**config.mk**
```make
export PLATFORM = ihp-sg13g2
export DESIGN_NAME = ipu_pad_ctrl_flat
export DESIGN_NICKNAME = d
export VERILOG_FILES = /design/src/rtl/ipu_pad_ctrl_pkg.sv /design/src/rtl/ipu_pad_ctrl_if.sv /design/src/rtl/ipu_pad_ctrl.sv /design/src/flat_wrapper.sv
export SDC_FILE = /design/constraint.sdc
export NUM_CORES = 1
export LEC_CHECK = 0
export BUFFER_PORTS_ARGS = -buffer_cell sg13g2_buf_2
export CORE_AREA = 20 20 125 169
export CTS_CLUSTER_SIZE = 4
export DETAILED_ROUTE_END_ITERATION = 10
export DIE_AREA = 0 0 145 189
export GPL_TIMING_DRIVEN = 0
export PLACE_DENSITY = 0.7
export SYNTH_ARGS = -nofsm -noshare
export SYNTH_HDL_FRONTEND = slang
export SYNTH_SLANG_ARGS = --single-unit
```
**constraint.sdc**
```tcl
create_clock -name clk -period 4.6 [get_ports clk]
set_clock_uncertainty 0.15 [all_clocks]
set_input_delay 0.69 -clock clk [delete_from_list [all_inputs] [get_ports clk]]
set_output_delay 0.69 -clock clk [all_outputs]
set_load 0.05 [all_outputs]
```
**src/rtl/ipu_pad_ctrl_pkg.sv**
```systemverilog
// Shared IPU control definitions: padder FSM states and SHA-2 block layout indices.
package ipu_pad_ctrl_pkg;

  typedef enum logic [2:0] {
    ST_IDLE,
    ST_MSG,
    ST_PAD,
    ST_ZERO,
    ST_LEN
  } state_t;

  localparam int BLK_WORDS    = 16;
  localparam int LEN_HI_IDX   = 14;
  localparam int LEN_LO_IDX   = 15;
  localparam int LAST_PAD_IDX = 13;

endpackage

```
**src/rtl/ipu_pad_ctrl_if.sv**
```systemverilog
// Handshake, mux-select and strobe bundle between the message source, padder control and packet mux.
interface ipu_pad_ctrl_if #(
  parameter int W = 64
);

  logic         in_valid;
  logic         in_last;
  logic         in_ready;
  logic         out_ready;
  logic         out_valid;
  logic         pad_pkt;
  logic         zero_pkt;
  logic         mgln_pkt;
  logic [W-1:0] msg_len;
  logic         blk_start;
  logic         blk_end;
  logic         done;

  modport master (
    output in_valid, in_last, out_ready,
    input  in_ready, out_valid, pad_pkt, zero_pkt, mgln_pkt, msg_len, blk_start, blk_end, done
  );

  modport slave (
    input  in_valid, in_last, out_ready,
    output in_ready, out_valid, pad_pkt, zero_pkt, mgln_pkt, msg_len, blk_start, blk_end, done
  );

endinterface

```
**src/rtl/ipu_pad_ctrl.sv**
```systemverilog
// SHA-2 padding control: steers the packet mux to emit message, pad, zero and length words as 16-word blocks.
// Zero-latency selects decoded from registered state/idx; out_ready low freezes everything, in_ready=0 while padding.
module ipu_pad_ctrl #(
  parameter int W         = 64,
  parameter int BLK_WORDS = ipu_pad_ctrl_pkg::BLK_WORDS
) (
  input logic           clk,
  input logic           rst_b,
  ipu_pad_ctrl_if.slave io
);

  import ipu_pad_ctrl_pkg::*;

  localparam int IDX_W = $clog2(BLK_WORDS);
  localparam logic [IDX_W-1:0] HI_IDX  = IDX_W'(LEN_HI_IDX);
  localparam logic [IDX_W-1:0] LO_IDX  = IDX_W'(LEN_LO_IDX);
  localparam logic [IDX_W-1:0] PAD_IDX = IDX_W'(LAST_PAD_IDX);

  state_t           state;
  state_t           state_nxt;
  logic [IDX_W-1:0] idx;
  logic [W-1:0]     msg_len;
  logic             len_ahead;
  logic             done_q;

  logic             rdy;
  logic             vld;
  logic             sel_pad;
  logic             sel_zero;
  logic             sel_len;
  logic             xfer;

  always_ff @(posedge clk) begin
    if (!rst_b) begin
      state <= ST_IDLE;
    end else begin
      state <= state_nxt;
    end
  end

  always_comb begin
    state_nxt = state;
    rdy       = 1'b0;
    vld       = 1'b0;
    sel_pad   = 1'b0;
    sel_zero  = 1'b0;
    sel_len   = 1'b0;
    unique case (state)
      ST_IDLE, ST_MSG: begin
        rdy = io.out_ready;
        vld = io.in_valid;
        if (io.in_valid && io.out_ready) begin
          state_nxt = io.in_last ? ST_PAD : ST_MSG;
        end
      end
      ST_PAD: begin
        sel_pad = 1'b1;
        vld     = 1'b1;
        if (io.out_ready) state_nxt = ST_ZERO;
      end
      ST_ZERO: begin
        sel_zero = 1'b1;
        vld      = 1'b1;
        if (io.out_ready && (idx == HI_IDX) && !len_ahead) state_nxt = ST_LEN;
      end
      ST_LEN: begin
        sel_len = 1'b1;
        vld     = 1'b1;
        if (io.out_ready) state_nxt = ST_IDLE;
      end
      default: state_nxt = ST_IDLE;
    endcase
  end

  assign xfer = vld & io.out_ready;

  always_ff @(posedge clk) begin
    if (!rst_b) begin
      idx       <= '0;
      msg_len   <= '0;
      len_ahead <= 1'b0;
      done_q    <= 1'b0;
    end else begin
      done_q <= xfer && (state == ST_LEN);
      if (xfer) begin
        idx <= (state == ST_LEN) ? '0 : idx + IDX_W'(1);
        unique case (state)
          ST_IDLE, ST_MSG: msg_len <= msg_len + W'(W);
          // Pad at idx 14 leaves no room for the length field in this block;
          // a pad at idx 15 already wraps into the length block on this transfer.
          ST_PAD:  len_ahead <= (idx > PAD_IDX) && (idx != LO_IDX);
          ST_ZERO: if (idx == LO_IDX) len_ahead <= 1'b0;
          ST_LEN:  msg_len <= '0;
          default: ;
        endcase
      end
    end
  end

  assign io.in_ready  = rdy;
  assign io.out_valid = vld;
  assign io.pad_pkt   = sel_pad;
  assign io.zero_pkt  = sel_zero;
  assign io.mgln_pkt  = sel_len;
  assign io.msg_len   = msg_len;
  assign io.blk_start = vld & (idx == '0);
  assign io.blk_end   = vld & (idx == LO_IDX);
  assign io.done      = done_q;

endmodule

```
**src/flat_wrapper.sv**
```systemverilog
// flat-port wrapper written by rule: the top's interface ports become plain ports
module ipu_pad_ctrl_flat import ipu_pad_ctrl_pkg::*;
#(
  parameter int W         = 64,
  parameter int BLK_WORDS = ipu_pad_ctrl_pkg::BLK_WORDS
)
  (clk, rst_b, io_in_valid, io_in_last, io_out_ready, io_in_ready, io_out_valid, io_pad_pkt, io_zero_pkt, io_mgln_pkt, io_msg_len, io_blk_start, io_blk_end, io_done);
  ipu_pad_ctrl_if #(.W(W)) io_i ();
  input logic clk;
  input logic rst_b;
  input wire logic [$bits(io_i.in_valid)-1:0] io_in_valid;
  input wire logic [$bits(io_i.in_last)-1:0] io_in_last;
  input wire logic [$bits(io_i.out_ready)-1:0] io_out_ready;
  output wire logic [$bits(io_i.in_ready)-1:0] io_in_ready;
  output wire logic [$bits(io_i.out_valid)-1:0] io_out_valid;
  output wire logic [$bits(io_i.pad_pkt)-1:0] io_pad_pkt;
  output wire logic [$bits(io_i.zero_pkt)-1:0] io_zero_pkt;
  output wire logic [$bits(io_i.mgln_pkt)-1:0] io_mgln_pkt;
  output wire logic [$bits(io_i.msg_len)-1:0] io_msg_len;
  output wire logic [$bits(io_i.blk_start)-1:0] io_blk_start;
  output wire logic [$bits(io_i.blk_end)-1:0] io_blk_end;
  output wire logic [$bits(io_i.done)-1:0] io_done;
  assign io_i.in_valid = io_in_valid;
  assign io_i.in_last = io_in_last;
  assign io_i.out_ready = io_out_ready;
  assign io_in_ready = io_i.in_ready;
  assign io_out_valid = io_i.out_valid;
  assign io_pad_pkt = io_i.pad_pkt;
  assign io_zero_pkt = io_i.zero_pkt;
  assign io_mgln_pkt = io_i.mgln_pkt;
  assign io_msg_len = io_i.msg_len;
  assign io_blk_start = io_i.blk_start;
  assign io_blk_end = io_i.blk_end;
  assign io_done = io_i.done;
  ipu_pad_ctrl #(.W(W), .BLK_WORDS(BLK_WORDS)) u_core (.clk(clk), .rst_b(rst_b), .io(io_i));
endmodule
```
==> results of run 1 <==
## registers in the layout, summed over array words and instances (netlist names)
register / flops
u_core.idx: 4
u_core.io.msg_len: 58
u_core.state: 3
u_core.len_ahead: 1
u_core.io.done: 1
## metrics by stage
step	cell area, sq um	utilization, %
after detailed placement	8430	56.1
after global routing	9250	61.6
after global placement	8300	55.2
after CTS	9250	61.6
final	9250	61.6
after floorplan	7680	-
## worst max path at each step
stage	end	slack, ps	depth (start not counted)
floorplan	io_in_ready	2510	3
global placement	u_core.io.msg_len[60]$_SDFFE_PN0P_	2390	8
detailed placement	u_core.io.msg_len[38]$_SDFFE_PN0P_	2050	11
CTS	u_core.io.msg_len[38]$_SDFFE_PN0P_	2350	11
global route	u_core.io.msg_len[38]$_SDFFE_PN0P_	2240	11
finish	u_core.io.msg_len[38]$_SDFFE_PN0P_	2350	11
## metal layers
| layer | share of wire [%] | vias up | GRT usage (%) |
|---|---|---|---|
| Metal1 | - | 1990 | - |
| Metal2 | 55 | 1698 | 23.1 |
| Metal3 | 39 | 111 | 11.2 |
| Metal4 | 5.2 | 0 | 0.118 |
| Metal5 | 0 | - | 0 |
## layout by cell type, fill, tap and decap left out
| cell type | instances |
|---|---|
| nor2b_1 | 3 |
| tiehi | 67 |
| or3_1 | 16 |
| a21oi_1 | 25 |
| nor2_2 | 1 |
| xor2_1 | 11 |
| and3_1 | 1 |
| tielo | 6 |
| o21ai_1 | 31 |
| buf_1 | 43 |
| or2_1 | 2 |
| nand2_1 | 42 |
| buf_8 | 1 |
| nor4_2 | 3 |
| inv_1 | 33 |
| and4_1 | 2 |
| buf_4 | 1 |
| nand2b_1 | 9 |
| nand4_1 | 28 |
| dfrbpq_1 | 67 |
| nor3_1 | 17 |
| buf_16 | 16 |
| a21o_1 | 5 |
| nand3_1 | 30 |
| buf_2 | 82 |
| xnor2_1 | 7 |
| nor2_1 | 52 |
| or4_1 | 8 |
| nand3b_1 | 2 |
| and2_1 | 20 |
| mux2_1 | 14 |
| a22oi_1 | 1 |
| a221oi_1 | 2 |
| nor4_1 | 12 |
## kinds of logic after synthesis
logic type,after synthesis
AOI/OAI and AO/OA,64
muxes,14
buffers and inverters,59
DFF,67
and+or+nand+nor,248
xor gates and xnor gates,18
other,2
## cell type report
class,instances,area [sq um]
Buffer,39,316
Sequential cell,67,3280
Timing Repair Buffer,87,755
Clock inverter,13,70.8
Multi-Input combinational cell,344,3440
Tie cell,73,530
Inverter,20,109
Fill cell,850,5780
Clock buffer,17,749
## tightest hold or removal path, stage by stage, from the launching register on
cell	delay, ps
dfrbpq_1	190
nand2_1	40
nand3_1	60
## report_power, final
part,switching [mW],internal [mW],total [mW]
clock,0.215,0.528,0.744
sequential,0.00132,0.793,0.794
combinational,0.0479,0.0167,0.0647
==> flow_metrics.tcl, run 1 <==
set metrics [dict create \
    period_minus_slack_ps 2250 \
    drtAntennaViolNets 0 \
    end_kind "flop" \
    cts_setup_buffers 0 \
    path_buf_inv 7 \
    die_x_um 145 \
    critPathLaunchType "primary input" \
    crit_path_start "io_out_ready" \
    worstPathMaxFanout 8 \
    powerDensity_mw_per_mm2 173 \
    grt_pass1_vias 3689 \
    port_buffers 68 \
    critPathMostFrequentCell "buf_2" \
    num_tap_cells 0 \
    relSlewSlack_pct 85.7 \
    wl_metal2_um 8870 \
    dp_cells 630 \
    whs_path_depth 2 \
    cts_buffers 17 \
    cp_top_family "buffers and inverters" \
    synth_cells 472 \
    tritoncts "done" \
    final_cells 660 \
    dr_wl_metal3_um 6300 \
    die_h_um 189 \
    post_synth_xor_area_fraction_pct 3.65 \
    rr_worst_depth 11 \
    maxCapViolCount 0 \
    grt_max_degree 17 \
    syn_area_sq_mm 0.00716 \
    path_cells "buf_2 -> nand2b_1 -> a21o_1 -> buf_2 -> buf_1 -> o21ai_1 -> buf_2 -> buf_1 -> buf_2 -> buf_1 -> nor2_1" \
    routedWlPerCell_um 24.2 \
    setup_viol 0 \
    core_sq_mm 0.0150 \
    slowest_stage "buf_1" \
    finalPower_mw 1.60 \
    ys_seq_area_share_pct 45.8 \
    synth_top_area_share_pct 45.8 \
    synth_seq_cells 67 \
    ys_top_cells_by_count "dfrbpq_1 (67), nor2_1 (52), nand2_1 (42)" \
    syn_to_final_growth_pct 29.2 \
    clk_pin_slew_ps 30 \
    r2r-end "u_core.io.msg_len[38]$_SDFFE_PN0P_" \
    r2r_slack_ps 2550 \
    htreeDepth 4 \
    overflow 0 \
    slew_viol_final 0 \
    cts-resized-gates 0 \
    drt_wl_total_um 16000 \
    drive_gt1_share_pct 15.8 \
    setup.worst_path.class "in -> reg" \
    grt_pass1_wl_um 25100 \
    io_pins 77 \
    hold_path_end "u_core.io.msg_len[52]$_SDFFE_PN0P_" \
    synth_comb_area_leader "simple AND/OR/NAND/NOR gates" \
    gp_congestion 0.530 \
    drv_fanout 1 \
    start_util_pct 47.7 \
    status "finished with violations" \
    nets 654 \
    drt_first_pass_iters 4 \
    crit_arrival_ps 2270 \
    hold_viol 0 \
    synth-simple-area-share_pct 32.3 \
    clk_path_buf_depth 2 \
    track_usage_pct 8.23 \
    r2r-start "u_core.state[1]$_SDFFE_PN0P_" \
    synth_area_leader_cell "dfrbpq_1" \
    dp_worst_setup_slack_ps 2050 \
    wl_metal4_um 825 \
    synth_area_leaders "dfrbpq_1 (46%), nor2_1 (5.3%), nand2_1 (4.3%), nand4_1 (4.3%), o21ai_1 (3.9%)" \
    drtIter0Drc 292 \
    ctsHoldBuffers 0 \
    yosysUniqueCellTypes 32 \
    syn_area_per_cell_sq_um 15.2 \
    ir_drop_v 0.00151 \
    die_area_sq_mm 0.0274 \
    fmax_mhz 444 \
    finalSetupTns_ps 0 \
    viasPerCell 5.76 \
    synth_mux_area_share_pct 3.55 \
    core.rowCount 38 \
    yosysMostFrequentCell "dfrbpq_1" \
    required_ps 4620 \
    rsz0062_at_grt "no" \
    min-delay-start "u_core.io.msg_len[52]$_SDFFE_PN0P_" \
    min_path_type "reg -> reg" \
    period_share_pct 49.0 \
    place_hpwl_um 12600 \
    yosysWarnings 1 \
    crit_path_max_incr_delay_ps 230 \
    clk_latency_ps 290 \
    worstMarginPinSlew_ps 358 \
    timing.hold.ws_ps 185 \
    cts_sinks 67 \
    cts-root-buf "buf_8" \
    antenna_cells 0 \
    setup_slack_ps 2350 \
    yosys_most_used_dff "dfrbpq_1" \
    vias 3799 \
    violations "fanout limit" \
    power.leakage_nw 400 \
    antenna_found_initial 0 \
    synth_compound_area_share_pct 8.54 \
    drc 0 \
]
No activity file was read; power rests on OpenSTA's default activity.
==> run 2, diff against run 1 <==
--- a/config.mk
+++ b/config.mk
@@ -11,7 +11,7 @@
 export DETAILED_ROUTE_END_ITERATION = 10
 export DIE_AREA = 0 0 145 189
 export GPL_TIMING_DRIVEN = 0
-export PLACE_DENSITY = 0.7
+export PLACE_DENSITY = 0.73
 export SYNTH_ARGS = -nofsm -noshare
 export SYNTH_HDL_FRONTEND = slang
 export SYNTH_SLANG_ARGS = --single-unit
==> constraint.sdc (replaced) <==
create_clock -name clk -period 2.05 [get_ports clk]
set_clock_uncertainty 0.15 [all_clocks]
set_input_delay 0.3075 -clock clk [delete_from_list [all_inputs] [get_ports clk]]
set_output_delay 0.3075 -clock clk [all_outputs]
set_load 0.05 [all_outputs]
==> flow_metrics.tcl, run 2 (synthesis results as in run 1) <==
set metrics [dict create \
    final_cell_mix "buf_2 (86), dfrbpq_1 (67), tiehi (67)" \
    routedWlPerCell_um 23.7 \
    place_hpwl_um 12300 \
    p_switching_mw 0.598 \
    cts_sinks 67 \
    drtAntennaViolNets 0 \
    setup_viol 0 \
    grt_pass1_wl_um 24800 \
    period_share_pct 93.0 \
    clk_pin_slew_ps 30 \
    antenna_found_initial 0 \
    cts-root-buf "buf_8" \
    grt_pass1_vias 3723 \
    slowest_stage "nand4_1" \
    p_int_mw 3.00 \
    period_minus_slack_ps 1910 \
    gp_congestion 0.529 \
    swShare_pct 16.6 \
    die_x_um 145 \
    vias 3813 \
    hold_viol 0 \
    drive_gt1_share_pct 16.6 \
    num_tap_cells 0 \
    drt_first_pass_iters 4 \
    setup.worst_path.class "reg -> reg" \
    grt_max_degree 17 \
    nets 656 \
    finalPower_mw 3.60 \
    core_sq_mm 0.0150 \
    p_seq_share_pct 49.5 \
    top_register "u_core.io.msg_len" \
    dp_worst_setup_slack_ps -146 \
    powerDensity_mw_per_mm2 388 \
    fmax_mhz 525 \
    dr_wl_metal3_um 6360 \
    htreeDepth 4 \
    postLayoutCoreUtil_pct 61.8 \
    wl_metal4_um 581 \
    p_clk_share_pct 46.5 \
    crit_arrival_ps 1940 \
    top_regs "u_core.io.msg_len: 58 flops, u_core.idx: 4 flops, u_core.state: 3 flops" \
    slew_viol_final 0 \
    p_comb_share_pct 4.0 \
    drtIter0Drc 254 \
    cts_buffers 17 \
    min_path_type "in -> reg" \
    required_ps 2080 \
    start_util_pct 47.7 \
    io_pins 77 \
    power.leakage_nw 412 \
    largest_reg_flops 58 \
    die_h_um 189 \
    tritoncts "done" \
    rsz0062_at_grt "no" \
    ir_drop_v 0.00638 \
    clk_latency_ps 300 \
    setup_slack_ps 143 \
    critPathLaunchType "flop" \
    relSlewSlack_pct 86.6 \
    final_common_cell "buf_2" \
    path_cells "nand4_1 -> nor2_2 -> buf_2 -> buf_1 -> nand3_1 -> nor4_1 -> mux2_1" \
    wl_metal2_um 8740 \
    finalSetupTns_ps 0 \
    overflow 0 \
    worstMarginPinSlew_ps 336 \
    status "finished with violations" \
    drt_wl_total_um 15700 \
    port_buffers 68 \
    end_kind "flop" \
    clk_path_buf_depth 2 \
    antenna_cells 0 \
    core.rowCount 38 \
    violations "fanout limit" \
    maxCapViolCount 0 \
    drv_fanout 1 \
    worstPathMaxFanout 8 \
    nFillCells 787 \
    drc 0 \
    track_usage_pct 8.15 \
    crit_path_max_incr_delay_ps 270 \
    viasPerCell 5.76 \
    die_area_sq_mm 0.0274 \
    syn_to_final_growth_pct 29.7 \
]
-- run 2: cell count changes in the layout (fill, tap and decap cells not counted) --
cell      delta
buf_2        +4
buf_1        -3
buf_4        +1
nand2b_1     -1
nand2b_2     +1
-- run 2: repair_timing --
action / CTS / global route
hold buffers: 0 / 0
endpoints found under the setup margin: 17 / 29
setup buffers: 0 / 2
pin swaps: 0 / 2
endpoints found under the hold margin: 0 / 0
resized for setup: 2 / 3
-- run 2: routing by layer --
layer   global-route usage [%]  part of all wire, %  vias to the layer above
Metal5                       0                    0                        -
Metal2                    22.5                   56                     1722
Metal3                    11.5                   41                      102
Metal1                       -                    -                     1989
Metal4                       0                  3.7                        0
-- run 2: power by group through the flow --
| stage | Sequential [mW] | Combinational, mW | Clock [mW] |
|---|---|---|---|
| 2_1_floorplan | 1.80 | 0.0957 | 0 |
| 3_3_place_gp | 1.80 | 0.129 | 0 |
| 3_5_place_dp | 1.80 | 0.142 | 0 |
| 4_1_cts | 1.78 | 0.143 | 1.70 |
| 5_1_grt | 1.78 | 0.162 | 1.76 |
| 6_report | 1.78 | 0.145 | 1.67 |
-- run 2: area by class of cell --
| cell class | instances | area [sq um] | share of cell area (%) |
|---|---|---|---|
| buffer | 39 | 316 | 3.40 |
| inverter | 20 | 109 | 1.17 |
| sequential | 67 | 3280 | 35.3 |
| clock inverter | 13 | 70.8 | 0.762 |
| tie | 73 | 530 | 5.70 |
| timing repair buffer | 89 | 784 | 8.44 |
| clock buffer | 17 | 749 | 8.07 |
| multi-input combinational | 344 | 3450 | 37.1 |
-- run 2: critical path: cells and delay by family, from the launching register on --
family / cells / cell delay (ps)
simple gates: 4 / 920
buf+inv: 2 / 300
flops: 1 / 230
mux: 1 / 200
-- run 2: path summary, 6_finish.rpt --
kind	from	to	slack [ps]	depth (start not counted)
hold reg to reg	u_core.io.msg_len[31]$_SDFFE_PN0P_	u_core.io.msg_len[31]$_SDFFE_PN0P_	180	2
setup reg to reg	u_core.io.msg_len[8]$_SDFFE_PN0P_	u_core.io.msg_len[47]$_SDFFE_PN0P_	140	7
setup / recovery	u_core.io.msg_len[8]$_SDFFE_PN0P_	u_core.io.msg_len[47]$_SDFFE_PN0P_	140	7
hold / removal	io_in_last	u_core.state[1]$_SDFFE_PN0P_	60	3
-- run 2: stage by stage --
step,std cells,hold WS (ps),instance area (sq um)
floorplan,543,169,7680
global placement,611,165,8300
detailed placement,630,172,8430
CTS,660,36.5,9260
global route,662,55.8,9290
finish,662,60.6,9290
==> run 3, diff against run 2 <==
--- a/config.mk
+++ b/config.mk
@@ -5,7 +5,7 @@
 export SDC_FILE = /design/constraint.sdc
 export NUM_CORES = 1
 export LEC_CHECK = 0
-export BUFFER_PORTS_ARGS = -buffer_cell sg13g2_buf_2
+export BUFFER_PORTS_ARGS = -buffer_cell sg13g2_buf_1
 export CORE_AREA = 20 20 125 169
 export CTS_CLUSTER_SIZE = 4
 export DETAILED_ROUTE_END_ITERATION = 10
==> flow_metrics.tcl, run 3 (synthesis results as in run 1) <==
set metrics [dict create \
    status "finished with violations" \
    violations "fanout limit" \
    wl_metal4_um 656 \
    cts_sinks 67 \
    drc 0 \
    crit_arrival_ps 1970 \
    cts-root-buf "buf_8" \
    die_h_um 189 \
    grt_max_degree 17 \
    top_regs "u_core.io.msg_len: 58 flops, u_core.idx: 4 flops, u_core.state: 3 flops" \
    maxCapViolCount 0 \
    routedWlPerCell_um 23.6 \
    clk_path_buf_depth 2 \
    antenna_found_initial 0 \
    clk_latency_ps 300 \
    dp_cells 630 \
    overflow 0 \
    min_path_type "in -> reg" \
    crit_path_max_incr_delay_ps 320 \
    slew_viol_final 0 \
    ir_drop_v 0.00569 \
    port_buffers 68 \
    dr_wl_metal3_um 6260 \
    core.rowCount 38 \
    rsz0062_at_grt "yes" \
    core_sq_mm 0.0150 \
    required_ps 2070 \
    die_area_sq_mm 0.0274 \
    htreeDepth 4 \
    tritoncts "done" \
    drtAntennaViolNets 0 \
    setup_viol 0 \
    hold_viol 0 \
    gp_congestion 0.529 \
    final_cells 664 \
    worstMarginPinSlew_ps 369 \
    track_usage_pct 7.92 \
    largest_reg_flops 58 \
    wl_metal2_um 8760 \
    drv_fanout 1 \
    critPathLaunchType "flop" \
    finalSetupTns_ps 0 \
    powerDensity_mw_per_mm2 393 \
    ctsHoldBuffers 0 \
    cts_buffers 17 \
    drtIter0Drc 198 \
    drive_gt1_share_pct 6.17 \
    timing.hold.ws_ps 67.2 \
    grt_pass1_wl_um 23800 \
    die_x_um 145 \
    cp_top_family "simple AND/OR/NAND/NOR gates" \
    finalPower_mw 3.60 \
    path_cells "nand3_1 -> nor4_2 -> buf_2 -> buf_1 -> nand4_1 -> or3_1 -> a21oi_1" \
    maxUsedRoutingLayer "Metal4" \
    nets 658 \
    end_kind "flop" \
    clk_pin_slew_ps 30 \
    vias 3788 \
    final_common_cell "buf_1" \
    drt_first_pass_iters 4 \
    period_minus_slack_ps 1950 \
    fmax_mhz 514 \
    power.leakage_nw 406 \
    relSlewSlack_pct 85.3 \
    num_tap_cells 0 \
    drt_wl_total_um 15700 \
    top_register "u_core.io.msg_len" \
    period_share_pct 94.9 \
    place_hpwl_um 12300 \
    io_pins 77 \
    viasPerCell 5.70 \
    postPlaceCellArea_sq_mm 0.00831 \
    antenna_cells 0 \
    syn_to_final_growth_pct 28.1 \
    fin_area_sq_mm 0.00917 \
    slowest_stage "nand4_1" \
    grt_pass1_vias 3473 \
    setup.worst_path.class "reg -> reg" \
    worstPathMaxFanout 8 \
    start_util_pct 47.7 \
    final_cell_mix "buf_1 (110), dfrbpq_1 (67), tiehi (67)" \
    path_buf_inv 2 \
]
-- run 3: report_power, final --
part           total [mW]  internal [mW]  switching, mW
sequential           1.78           1.78        0.00287
combinational       0.143         0.0369          0.106
clock                1.68           1.19          0.490
total                3.60           3.00          0.599
-- run 3: cell type report --
type,count,area [sq um]
fillers,840,5860
multi-input cells,344,3440
flip-flops and latches,67,3280
clock buffers,17,749
repair buffers,91,675
tie cells,73,530
plain buffers,39,316
inverters,20,109
clock inverters,13,70.8
-- run 3: what timing repair did --
item,4_1_cts,5_1_grt
gates resized for setup,1,4
setup buffers,0,4
pin swaps,0,2
setup endpoints to repair,16,28
hold endpoints to repair,0,0
-- run 3: layer usage --
layer	global-route usage (%)	vias up
Metal1	-	1998
Metal2	22.2	1686
Metal3	10.9	104
Metal4	0.0506	0
Metal5	0	-
-- run 3: final timing paths --
path	start	endpoint	slack, ps	cells past startpoint
worst min-delay path	io_out_ready	u_core.io.done$_SDFF_PN0_	70	2
worst min register to register	u_core.io.msg_len[52]$_SDFFE_PN0P_	u_core.io.msg_len[52]$_SDFFE_PN0P_	170	2
worst max register to register	u_core.io.msg_len[22]$_SDFFE_PN0P_	u_core.io.msg_len[35]$_SDFFE_PN0P_	100	7
worst max-delay path	u_core.io.msg_len[22]$_SDFFE_PN0P_	u_core.io.msg_len[35]$_SDFFE_PN0P_	100	7
-- run 3: stage by stage --
stage | utilization (%) | setup slack, ps
2_1_floorplan | - | 353
3_5_place_dp | 55.3 | -138
4_1_cts | 60.8 | 55.4
6_report | 61.0 | 104
3_3_place_gp | 54.4 | 210
5_1_grt | 61.0 | -23.8
